`config.mk`:
```
export PLATFORM = asap7
export DESIGN_NAME = ebi_master
export DESIGN_NICKNAME = d
export VERILOG_FILES = /design/src/rtl/ebi_pkg.sv /design/src/rtl/ebi_phase_timer.sv /design/src/rtl/ebi_master.sv
export SDC_FILE = /design/constraint.sdc
export NUM_CORES = 1
export LEC_CHECK = 0
export BUFFER_PORTS_ARGS = -buffer_cell BUFx2_ASAP7_75t_R
export CAP_MARGIN = 5
export CORE_MARGIN = 1
export CORE_UTILIZATION = 45
export CORNER = WC
export DETAILED_ROUTE_END_ITERATION = 6
export HOLD_SLACK_MARGIN = 15.0
export PLACE_DENSITY = 0.77
export SLEW_MARGIN = 40
export SYNTH_ARGS = -nofsm -noshare
export SYNTH_HDL_FRONTEND = slang
export SYNTH_SLANG_ARGS = --single-unit
```
`constraint.sdc`:
```
# times in ps, capacitances in fF
create_clock -name clk -period 1239 [get_ports clk]
set_input_delay 247.8 -clock clk [delete_from_list [all_inputs] [get_ports clk]]
set_output_delay 247.8 -clock clk [all_outputs]
set_load 1 [all_outputs]
```
`src/rtl/ebi_pkg.sv`:
```
// rtl/ebi_pkg.sv - shared types and widths for the EBI bus initiator
package ebi_pkg;

    localparam int EBI_AD_W = 16;
    localparam int TIMER_W  = 4;

    typedef enum logic [2:0] {
        ST_IDLE,
        ST_ASETUP,
        ST_ALE,
        ST_AHOLD,
        ST_STROBE,
        ST_DHOLD,
        ST_TURN
    } ebi_state_t;

    typedef struct packed {
        logic                write;
        logic [EBI_AD_W-1:0] addr;
        logic [EBI_AD_W-1:0] wdata;
    } ebi_req_t;

endpackage

```
`src/rtl/ebi_phase_timer.sv`:
```
// rtl/ebi_phase_timer.sv - down counter that measures the length of one bus phase
module ebi_phase_timer
    import ebi_pkg::*;
(
    input  logic               clk,
    input  logic               reset_n,
    input  logic               i_load,
    input  logic [TIMER_W-1:0] i_value,
    output logic               o_done
);

    logic [TIMER_W-1:0] r_count;

    // load phase length minus one on state entry, then count down to zero and hold
    always_ff @(posedge clk or negedge reset_n) begin
        if (!reset_n) begin
            r_count <= '0;
        end else if (i_load) begin
            r_count <= i_value;
        end else if (r_count != '0) begin
            r_count <= r_count - 1'b1;
        end
    end

    assign o_done = (r_count == '0);

endmodule

```
`src/rtl/ebi_master.sv`:
```
// rtl/ebi_master.sv - single-word initiator for the multiplexed 16-bit EBI bus
module ebi_master
    import ebi_pkg::*;
#(
    parameter int ADDR_SETUP   = 1,
    parameter int ALE_WIDTH    = 1,
    parameter int ADDR_HOLD    = 1,
    parameter int STROBE_WIDTH = 2,
    parameter int DATA_HOLD    = 1,
    parameter int TURNAROUND   = 1
) (
    input  logic                clk,
    input  logic                reset_n,
    input  logic                req_valid,
    output logic                req_ready,
    input  logic                req_write,
    input  logic [EBI_AD_W-1:0] req_addr,
    input  logic [EBI_AD_W-1:0] req_wdata,
    output logic                rsp_valid,
    output logic                rsp_write,
    output logic [EBI_AD_W-1:0] rsp_rdata,
    output logic [EBI_AD_W-1:0] EBI_AD_out,
    output logic                EBI_AD_oe,
    input  logic [EBI_AD_W-1:0] EBI_AD_in,
    output logic                EBI_ALE,
    output logic                EBI_WE,
    output logic                EBI_RE
);

    if (ADDR_SETUP < 1 || ADDR_SETUP > 15 || ALE_WIDTH < 1 || ALE_WIDTH > 15 ||
        ADDR_HOLD < 1 || ADDR_HOLD > 15 || STROBE_WIDTH < 1 || STROBE_WIDTH > 15 ||
        DATA_HOLD < 1 || DATA_HOLD > 15 || TURNAROUND < 1 || TURNAROUND > 15) begin : g_bad_param
        $error("ebi_master: every phase length must be within 1..15");
    end

    ebi_state_t          r_state;
    ebi_state_t          w_next;
    ebi_req_t            r_req;
    ebi_req_t            w_req;
    logic                w_accept;
    logic                w_done;
    logic                w_load;
    logic [TIMER_W-1:0]  w_load_val;
    logic                w_leave_strobe;
    logic                w_ready_n;
    logic                w_oe_n;
    logic [EBI_AD_W-1:0] w_ad_n;
    logic                w_ale_n;
    logic                w_we_n;
    logic                w_re_n;

    assign w_accept       = (r_state == ST_IDLE) && req_valid && req_ready;
    assign w_leave_strobe = (r_state == ST_STROBE) && w_done;
    assign w_load         = (w_next != r_state);

    ebi_phase_timer u_timer (
        .clk     (clk),
        .reset_n (reset_n),
        .i_load  (w_load),
        .i_value (w_load_val),
        .o_done  (w_done)
    );

    // phase sequencing: each non-idle phase ends when its timer runs out
    always_comb begin
        w_next = r_state;
        case (r_state)
            ST_IDLE:   if (w_accept) w_next = ST_ASETUP;
            ST_ASETUP: if (w_done)   w_next = ST_ALE;
            ST_ALE:    if (w_done)   w_next = ST_AHOLD;
            ST_AHOLD:  if (w_done)   w_next = ST_STROBE;
            ST_STROBE: if (w_done)   w_next = ST_DHOLD;
            ST_DHOLD:  if (w_done)   w_next = ST_TURN;
            ST_TURN:   if (w_done)   w_next = ST_IDLE;
            default:                 w_next = ST_IDLE;
        endcase
    end

    // length of the phase being entered, minus one
    always_comb begin
        w_load_val = '0;
        case (w_next)
            ST_ASETUP: w_load_val = TIMER_W'(ADDR_SETUP - 1);
            ST_ALE:    w_load_val = TIMER_W'(ALE_WIDTH - 1);
            ST_AHOLD:  w_load_val = TIMER_W'(ADDR_HOLD - 1);
            ST_STROBE: w_load_val = TIMER_W'(STROBE_WIDTH - 1);
            ST_DHOLD:  w_load_val = TIMER_W'(DATA_HOLD - 1);
            ST_TURN:   w_load_val = TIMER_W'(TURNAROUND - 1);
            default:   w_load_val = '0;
        endcase
    end

    // bus pin values for the phase being entered, so the registered pins line up with the state
    always_comb begin
        w_req     = w_accept ? {req_write, req_addr, req_wdata} : r_req;
        w_ready_n = 1'b0;
        w_oe_n    = 1'b0;
        w_ad_n    = '0;
        w_ale_n   = 1'b1;
        w_we_n    = 1'b1;
        w_re_n    = 1'b1;
        case (w_next)
            ST_IDLE: w_ready_n = 1'b1;
            ST_ASETUP, ST_AHOLD: begin
                w_oe_n = 1'b1;
                w_ad_n = w_req.addr;
            end
            ST_ALE: begin
                w_oe_n  = 1'b1;
                w_ad_n  = w_req.addr;
                w_ale_n = 1'b0;
            end
            ST_STROBE: begin
                if (w_req.write) begin
                    w_oe_n = 1'b1;
                    w_ad_n = w_req.wdata;
                    w_we_n = 1'b0;
                end else begin
                    w_re_n = 1'b0;
                end
            end
            ST_DHOLD: begin
                if (w_req.write) begin
                    w_oe_n = 1'b1;
                    w_ad_n = w_req.wdata;
                end
            end
            default: ;
        endcase
    end

    // state and latched request
    always_ff @(posedge clk or negedge reset_n) begin
        if (!reset_n) begin
            r_state <= ST_IDLE;
            r_req   <= '0;
        end else begin
            r_state <= w_next;
            if (w_accept) r_req <= {req_write, req_addr, req_wdata};
        end
    end

    // registered bus pins and request handshake
    always_ff @(posedge clk or negedge reset_n) begin
        if (!reset_n) begin
            req_ready  <= 1'b0;
            EBI_AD_oe  <= 1'b0;
            EBI_AD_out <= '0;
            EBI_ALE    <= 1'b1;
            EBI_WE     <= 1'b1;
            EBI_RE     <= 1'b1;
        end else begin
            req_ready  <= w_ready_n;
            EBI_AD_oe  <= w_oe_n;
            EBI_AD_out <= w_ad_n;
            EBI_ALE    <= w_ale_n;
            EBI_WE     <= w_we_n;
            EBI_RE     <= w_re_n;
        end
    end

    // completion pulse on the edge that ends the strobe; read data captured on that same edge
    always_ff @(posedge clk or negedge reset_n) begin
        if (!reset_n) begin
            rsp_valid <= 1'b0;
            rsp_write <= 1'b0;
            rsp_rdata <= '0;
        end else begin
            rsp_valid <= w_leave_strobe;
            if (w_leave_strobe) begin
                rsp_write <= r_req.write;
                if (!r_req.write) rsp_rdata <= EBI_AD_in;
            end
        end
    end

endmodule

```
# --- Word level (Yosys, flattened, before mapping) ---
# Index checks and enable logic that the tools add are counted.
word_totals:
  regBits: 79
  latchBits: 0
  mem_bits_rw: 0
  romBits: 0
  in_bits: 52
  out_inout_bits: 39
  wordCells: 60
  n_memories: 0
op_classes:
  n_addsub: 1
  mul: 0
  div_mod_pow: 0
  magnitude_cmp: 0
  eq_ne: 12
  shifts: 0
  muxes: 21
  bitwise_logic: 1
  reduce_logical: 11
op_table:
  columns: ["op", "count"]
  rows:
  - ["33-bit 2-to-1 mux", 1]
  - ["16-bit case mux with 2 select lines", 1]
  - ["3-bit 2-to-1 mux", 7]
  - ["3-bit case mux with 7 select lines", 1]
  - ["16-bit 2-to-1 mux", 1]
  - ["3-bit equality test (second input constant)", 5]
  - ["3-bit by 2-bit equality test with 1-bit output (second input constant)", 4]
  - ["4-bit 2-to-1 mux", 2]
  - ["1-bit 2-to-1 mux", 7]
  - ["3-bit by 1-bit equality test with 1-bit output (second input constant)", 2]
  - ["3-bit logical NOT", 2]
  - ["4-bit logical NOT", 1]
  - ["4-bit nonzero test", 1]
  - ["4-bit by 1-bit subtractor with 4-bit output (second input constant)", 1]
  - ["1-bit logical AND", 3]
  - ["3-bit inequality test", 1]
  - ["3-bit OR reduction", 1]
  - ["1-bit case mux with 2 select lines", 1]
  - ["2-bit AND reduction", 1]
  - ["2-bit nonzero test", 1]
  - ["2-bit OR reduction", 1]
  - ["1-bit NOT", 1]

# --- Logic depth before layout (Yosys ltp) ---
# Gate-level depths: netlist of the first run.
logic_depth:
  depth_word: 8
  mapped_depth: 7

# --- By module ---
# From an unflattened synthesis of the first run, not the netlist that was laid out.
hier_totals:
  cells_unflattened: 313
  area_unflattened_um2: 50.461
modules_own_cells:
  columns: ["mod", "instances", "cells_per_inst", "area_per_inst_um2"]
  rows:
  - ["ebi_master", 1, 291, 47.283]
  - ["ebi_phase_timer", 1, 22, 3.178]

# --- Least setup slack after synthesis of the first run ---
# OpenSTA, ideal clock, no wires.
synth_path:
  path_type: "input port to flip-flop"
  start: "input req_valid"
  end: "register EBI_AD_out[10]"
  setup_time_ps: 34.5
  arrival_ps: 496.8
  required_ps: 1204.5
  setup_slack_ps: 707.7
  cell_stages: 6
  cell_sequence: "AND4x1 BUFx6f AO21x2 BUFx6f AND5x1 AO31x2"
synth_via:
  elab_chain_cells: 7
  word_cells_on_any_way: 14
  cone_classes: "5 x eq/ne; 5 x mux; 4 x reduce/logical"
synth_rtl:
  columns: ["element", "line_no", "text"]
  rows:
  - ["start, declared", "ebi_master.sv:14", "input logic req_valid,"]
  - ["1-bit logical AND * (2 in a row)", "ebi_master.sv:52", "assign w_accept = (r_state == ST_IDLE) && req_valid && req_ready;"]
  - ["3-bit 2-to-1 mux", "ebi_master.sv:68", "ST_IDLE: if (w_accept) w_next = ST_ASETUP;"]
  - ["3-bit case mux with 7 select lines", "ebi_master.sv:67", "case (r_state)"]
  - ["3-bit by 2-bit equality test with 1-bit output (tied with other cells)", "ebi_master.sv:102", "case (w_next)"]
  - ["3-bit OR reduction (no line) or 2-bit OR reduction (tied branches)", null, null]
  - ["16-bit case mux with 2 select lines *", "ebi_master.sv:102", null]
  - ["via w_ad_n[10]", "ebi_master.sv:47", "logic [EBI_AD_W-1:0] w_ad_n;"]
  - ["end signal, assigned", "ebi_master.sv:155", "EBI_AD_out <= w_ad_n;"]
  - ["end, declared", "ebi_master.sv:22", "output logic [EBI_AD_W-1:0] EBI_AD_out,"]
# The timed path passes the listed nets; every way through them passes the cells marked *.
# A chain may end at the register's enable or synchronous reset.

# --- Worst setup path in the final report of the first run ---
layout_path:
  start: "register req_ready"
  end: "output req_ready"
layout_lines:
  columns: ["element", "line_no", "text"]
  rows:
  - ["start, declared", "ebi_master.sv:15", "output logic req_ready,"]
  - ["start signal, assigned", "ebi_master.sv:153", "req_ready <= w_ready_n;"]
# No word-level cell between the ends.

==> flow_metrics.py, run 1 <==
metrics = {
    "layout": {
        "final_util_pct": 56.1,
        "fin_cells": 669,
        "n_antenna_cell": 0,
        "area_growth_pct": 20.4,
        "nets": 632,
        "n_fill_cell": 679,
        "layout-drive-gt1-share_pct": 34.9,
    },
    "floorplanning": {
        "ioPinCount": 91,
        "die_x_um": 13.7,
        "initial_core_util_pct": 46.6,
        "row_count": 42,
        "die-area_um2": 187,
        "core-area_um2": 132,
        "dieHeight_um": 13.7,
    },
    "worst_setup_path": {
        "critPathCapture": "req_ready",
        "r2r_start": "r_state[2]",
        "cp.required_ps": 991,
        "startpoint": "req_ready",
        "worstSetupPathType": "reg2out",
        "r2r_cells": 7,
        "r2r_slack_ps": 664,
        "start_kind": "register",
        "r2r_end": "EBI_AD_oe",
        "critPathMaxFanout": 36,
        "worstPathArrival_ps": 440,
        "cp-end-kind": "primary output",
    },
    "global_route": {
        "grt.total_usage_pct": 8.50,
        "grt_pass1_wl_um": 2000,
        "grt_pass1_vias": 4154,
        "grt_max_degree": 57,
        "overflow": 0,
    },
    "clock_tree": {
        "numCtsBuffers": 9,
        "holdBufCountCts": 0,
        "cts-root-buf": "BUFx4",
        "cts.sinks": 79,
        "clkTransAtPathRegs_ps": 38,
        "cts_tree": "built",
        "cts_resized": 0,
        "cts-htree-levels": 3,
        "postCtsSetupBuffers": 0,
        "clockBufferDepth": 2,
        "clock_latency_ps": 93,
    },
    "sta": {
        "max_freq_mhz": 1450,
        "post-route-period-util_pct": 55.5,
        "min_period_ps": 687,
        "hold_viol_final": 0,
        "rsz0062_at_grt": "false",
        "drv_slew": 0,
        "max-slew-margin-rel_pct": 41.9,
        "setup_viol": 0,
        "fin_worst_hold_slack_ps": 102,
        "tightest_slew_ps": 186,
        "clock_skew_ps": 6.88,
        "tns_ps": 0,
    },
    "yosys": {
        "synth_sequential_area_ratio_pct": 48.8,
        "yosys_warnings": 1,
        "yosys.area.top_type": "DFFASRHQNx1",
        "ys_top_cells_by_count": "79 x DFFASRHQNx1, 78 x INVx1, 53 x AO21x1, 49 x AND2x2, 34 x OR4x1",
        "synthCells": 423,
        "async_flop_share_pct": 100,
        "syn-cell-area_um2": 61.4,
        "yosysMostFrequentCell": "DFFASRHQNx1",
        "ys_ff_latch": 79,
        "yosys_most_used_dff": "DFFASRHQNx1",
        "synth_area_leaders": "DFFASRHQNx1 49%, AO21x1 7.6%, AND2x2 7.0%",
        "synth_cell_type_count": 31,
        "syn_area_per_cell_um2": 0.145,
        "synth_top_area_share_pct": 48.8,
    },
    "routing": {
        "detail_route.iter0.violations": 108,
        "wire_per_inst_um": 1.89,
        "ant_nets": 0,
        "vias": 4521,
        "viasPerCell": 6.76,
        "drt_pass1_iterations": 4,
        "routed_wl_um": 1260,
        "drc": 0,
    },
    "power_and_ir_drop": {
        "finalPower_uw": 327,
        "power_density_nw_per_um2": 4420,
        "leakagePower_uw": 0.651,
        "peakVddDrop_mv": 1.35,
    },
    "outcome": {
        "status": "finished, final reports clean",
    },
    "placed_design": {
        "portBuffers": 90,
        "gp_congestion": 0.527,
        "dpl.hpwl_um": 897,
        "placed_cells": 647,
    },
    "hold_path": {
        "hold_path_class": "reg2reg",
    },
    "run": {
        "max_cap_violations": 0,
    },
}
==> cells by family (layout without fill, tap and decap cells) <==
logic type	count (synthesis)	count (layout)	synth area share [%]
flip-flops	79	79	48.8
buffers and inverters	115	199	11.3
other	1	79	0.0713
AND/OR/NAND/NOR	142	142	22.9
AO/OA/AOI/OAI	86	86	16.9
==> routing by layer <==
layer | global-route usage [%] | wire (µm) | vias to the layer above
M1 | - | - | 1687
M2 | 18.5 | 412 | 2414
M3 | 16.9 | 624 | 344
M4 | 2.68 | 149 | 76
M5 | 3.84 | 78 | 0
M6 | 0 | 0 | 0
M7 | 0 | 0 | -
==> cell type report <==
| type | instances | area, µm² | share of cell area, % |
|---|---|---|---|
| clock inverters | 4 | 0.306 | 0.414 |
| well taps | 84 | 2.45 | 3.31 |
| flip-flops and latches | 79 | 29.9 | 40.5 |
| inverters | 79 | 3.50 | 4.74 |
| clock buffers | 12 | 1.50 | 2.03 |
| multi-input cells | 228 | 24.4 | 33.0 |
| repair buffers | 104 | 8.33 | 11.3 |
| tie cells | 79 | 3.46 | 4.68 |
==> how the worst min path moves through the flow <==
stage,from,to,depth (start not counted)
finish,rsp_rdata[10],rsp_rdata[10],2
global route,rsp_rdata[10],rsp_rdata[10],2
floorplan,rsp_rdata[10],rsp_rdata[10],2
detailed placement,rsp_rdata[12],rsp_rdata[12],2
CTS,rsp_rdata[12],rsp_rdata[12],2
global placement,rsp_rdata[8],rsp_rdata[8],2
==> cells in the final DEF (no fill, tap or decap), types with 9 or more instances in the layout <==
cell and n:
AND2x2 49, DFFASRHQNx1 79, BUFx2 95, AO31x2 16
BUFx4 9, INVx1 77, AO21x1 53, OR4x1 34
AND5x1 32, TIEHIx1 79
==> state kept, by name, summed over array words and instances (netlist names) <==
name / cells
r_req: 33
EBI_AD_out: 16
rsp_rdata: 16
u_timer.r_count: 4
r_state: 3
EBI_AD_oe: 1
EBI_ALE: 1
EBI_RE: 1
EBI_WE: 1
req_ready: 1
rsp_valid: 1
rsp_write: 1
==> power by group <==
part	switching (µW)	total (µW)	internal, µW
clock	20.2	38.9	18.7
sequential	10.7	111	101
combinational	89.2	176	86.9
total	120	327	206
==> stage by stage <==
step	setup WS [ps]	area, µm²
2_1_floorplan	708	64.8
3_3_place_gp	557	70.8
3_5_place_dp	585	71.1
4_1_cts	546	72.9
5_1_grt	540	73.9
6_report	552	73.9
==> critical path, cell delays in order (launching register included) <==
cell	delay, ps
DFFASRHQNx1	90
BUFx2	43
BUFx6f	37
BUFx6f	40
INVx3	68
BUFx2	56
(Power assumes the default switching activity.)
==> run 2: changes to the inputs <==
PLACE_DENSITY = 0.8   (was 0.77)
clock period = 570 ps   (was 1239 ps; I/O delays follow)
==> flow_metrics.py, run 2 (same netlist as run 1, synthesis figures left out) <==
metrics = {
    "outcome": {
        "status": "finished, final reports clean",
    },
    "layout": {
        "largest_registers": "r_req x33, EBI_AD_out x16, rsp_rdata x16",
        "n_antenna_cell": 0,
        "n_fill_cell": 678,
        "layout-drive-gt1-share_pct": 34.6,
        "largest_register": "r_req",
        "area_growth_pct": 19.2,
        "largest_register_ffs": 33,
        "final_common_cell": "BUFx2",
        "nets": 631,
        "final_cell_mix": "98 x BUFx2, 79 x DFFASRHQNx1, 79 x TIEHIx1, 77 x INVx1, 53 x AO21x1",
        "final_util_pct": 55.5,
    },
    "placed_design": {
        "gp_congestion": 0.585,
        "portBuffers": 90,
        "dpl.hpwl_um": 930,
    },
    "routing": {
        "ant_nets": 0,
        "routed_wl_um": 1340,
        "wire_per_inst_um": 2.01,
        "drc": 0,
        "vias": 4617,
        "drt_pass1_iterations": 4,
        "viasPerCell": 6.92,
        "detail_route.iter0.violations": 135,
    },
    "global_route": {
        "grt_max_degree": 44,
        "grt_pass1_vias": 4263,
        "grt_pass1_wl_um": 2090,
        "grt.total_usage_pct": 8.91,
        "overflow": 0,
    },
    "worst_setup_path": {
        "worstPathArrival_ps": 568,
        "cp.required_ps": 633,
        "start_kind": "register",
        "critPathMaxFanout": 17,
        "cp-end-kind": "register",
        "worstSetupPathType": "reg2reg",
        "r2r_slack_ps": 65,
    },
    "floorplanning": {
        "ioPinCount": 91,
        "die_x_um": 13.7,
        "core-area_um2": 132,
        "die-area_um2": 187,
        "dieHeight_um": 13.7,
        "row_count": 42,
        "initial_core_util_pct": 46.6,
    },
    "sta": {
        "post-route-period-util_pct": 88.6,
        "max_freq_mhz": 1980,
        "tightest_slew_ps": 191,
        "hold_viol_final": 0,
        "rsz0062_at_grt": "false",
        "drv_slew": 0,
        "setup_viol": 0,
        "fin_worst_hold_slack_ps": 43.8,
        "max-slew-margin-rel_pct": 40.2,
        "tns_ps": 0,
        "min_period_ps": 505,
        "clock_skew_ps": 6.42,
    },
    "power_and_ir_drop": {
        "combPwrFrac_pct": 53.8,
        "switching_power_uw": 260,
        "p_int_uw": 447,
        "switching_share_pct": 36.8,
        "peakVddDrop_mv": 2.92,
        "clock_power_share_pct": 11.6,
        "leakagePower_uw": 0.629,
        "power_density_nw_per_um2": 9680,
        "pwr-share-seq_pct": 34.6,
    },
    "clock_tree": {
        "cts-htree-levels": 3,
        "cts_resized": 0,
        "clock_latency_ps": 92,
        "clockBufferDepth": 2,
        "cts.sinks": 79,
        "postCtsSetupBuffers": 0,
        "cts-root-buf": "BUFx4",
        "cts_tree": "built",
        "clkTransAtPathRegs_ps": 36,
        "numCtsBuffers": 9,
        "holdBufCountCts": 0,
    },
    "run": {
        "max_cap_violations": 0,
    },
    "hold_path": {
        "hold_path_class": "in2async",
    },
}
==> run 2: cell types whose count changed in the layout (fill, tap and decap cells not counted), sizes merged <==
cell,before,now
INV,83,81
==> run 2: cell type report <==
class	count	area, µm²	area share [%]
sequential	79	29.9	40.9
multi-input combinational	228	24.4	33.4
timing repair buffer	103	7.67	10.5
inverter	79	3.48	4.76
tie	79	3.46	4.72
tap	84	2.45	3.35
clock buffer	13	1.57	2.15
clock inverter	2	0.146	0.199
==> run 2: critical path: stages (launching register included) <==
cell and delay, ps:
DFFASRHQNx1 145, AND4x1 93, BUFx2 81, AO21x1 49
AND5x1 69, AO31x2 35
==> run 2: metal layers <==
layer	GRT usage [%]	up-vias	routed length, µm
M7	0	-	0
M1	-	1684	-
M2	20.4	2452	465
M4	2.31	95	157
M3	17.2	384	620
M6	0	0	0
M5	4.16	2	100
==> run 2: metrics by stage <==
stage / total power, µW / setup WS [ps] / cell area [µm²] / cells
detailed placement: 622 / 75.9 / 71.2 / 650
global placement: 619 / 83.5 / 71.2 / 650
finish: 708 / 64.8 / 73.1 / 667
global route: 731 / 55.1 / 73.1 / 667
CTS: 704 / 71.7 / 73.0 / 665
floorplan: 575 / 147 / 64.8 / 501
==> run 2: power by group through the flow <==
stage | registers (µW) | logic (µW) | clock network, µW
floorplan | 240 | 336 | 0
global route | 248 | 396 | 87.8
CTS | 245 | 375 | 83.5
global placement | 247 | 371 | 0
finish | 245 | 381 | 82.2
detailed placement | 249 | 374 | 0
==> run 2: path summary, 6_finish.rpt <==
kind,start,endpoint,cells past startpoint
worst max register to register,r_state[1],EBI_AD_out[10],5
min in group clk,EBI_AD_in[14],rsp_rdata[14],3
worst min register to register,rsp_rdata[6],rsp_rdata[6],2
worst max-delay path,r_state[1],EBI_AD_out[10],5
worst min-delay path,reset_n,r_req[10],1
max in group asynchronous,reset_n,EBI_AD_out[0],2
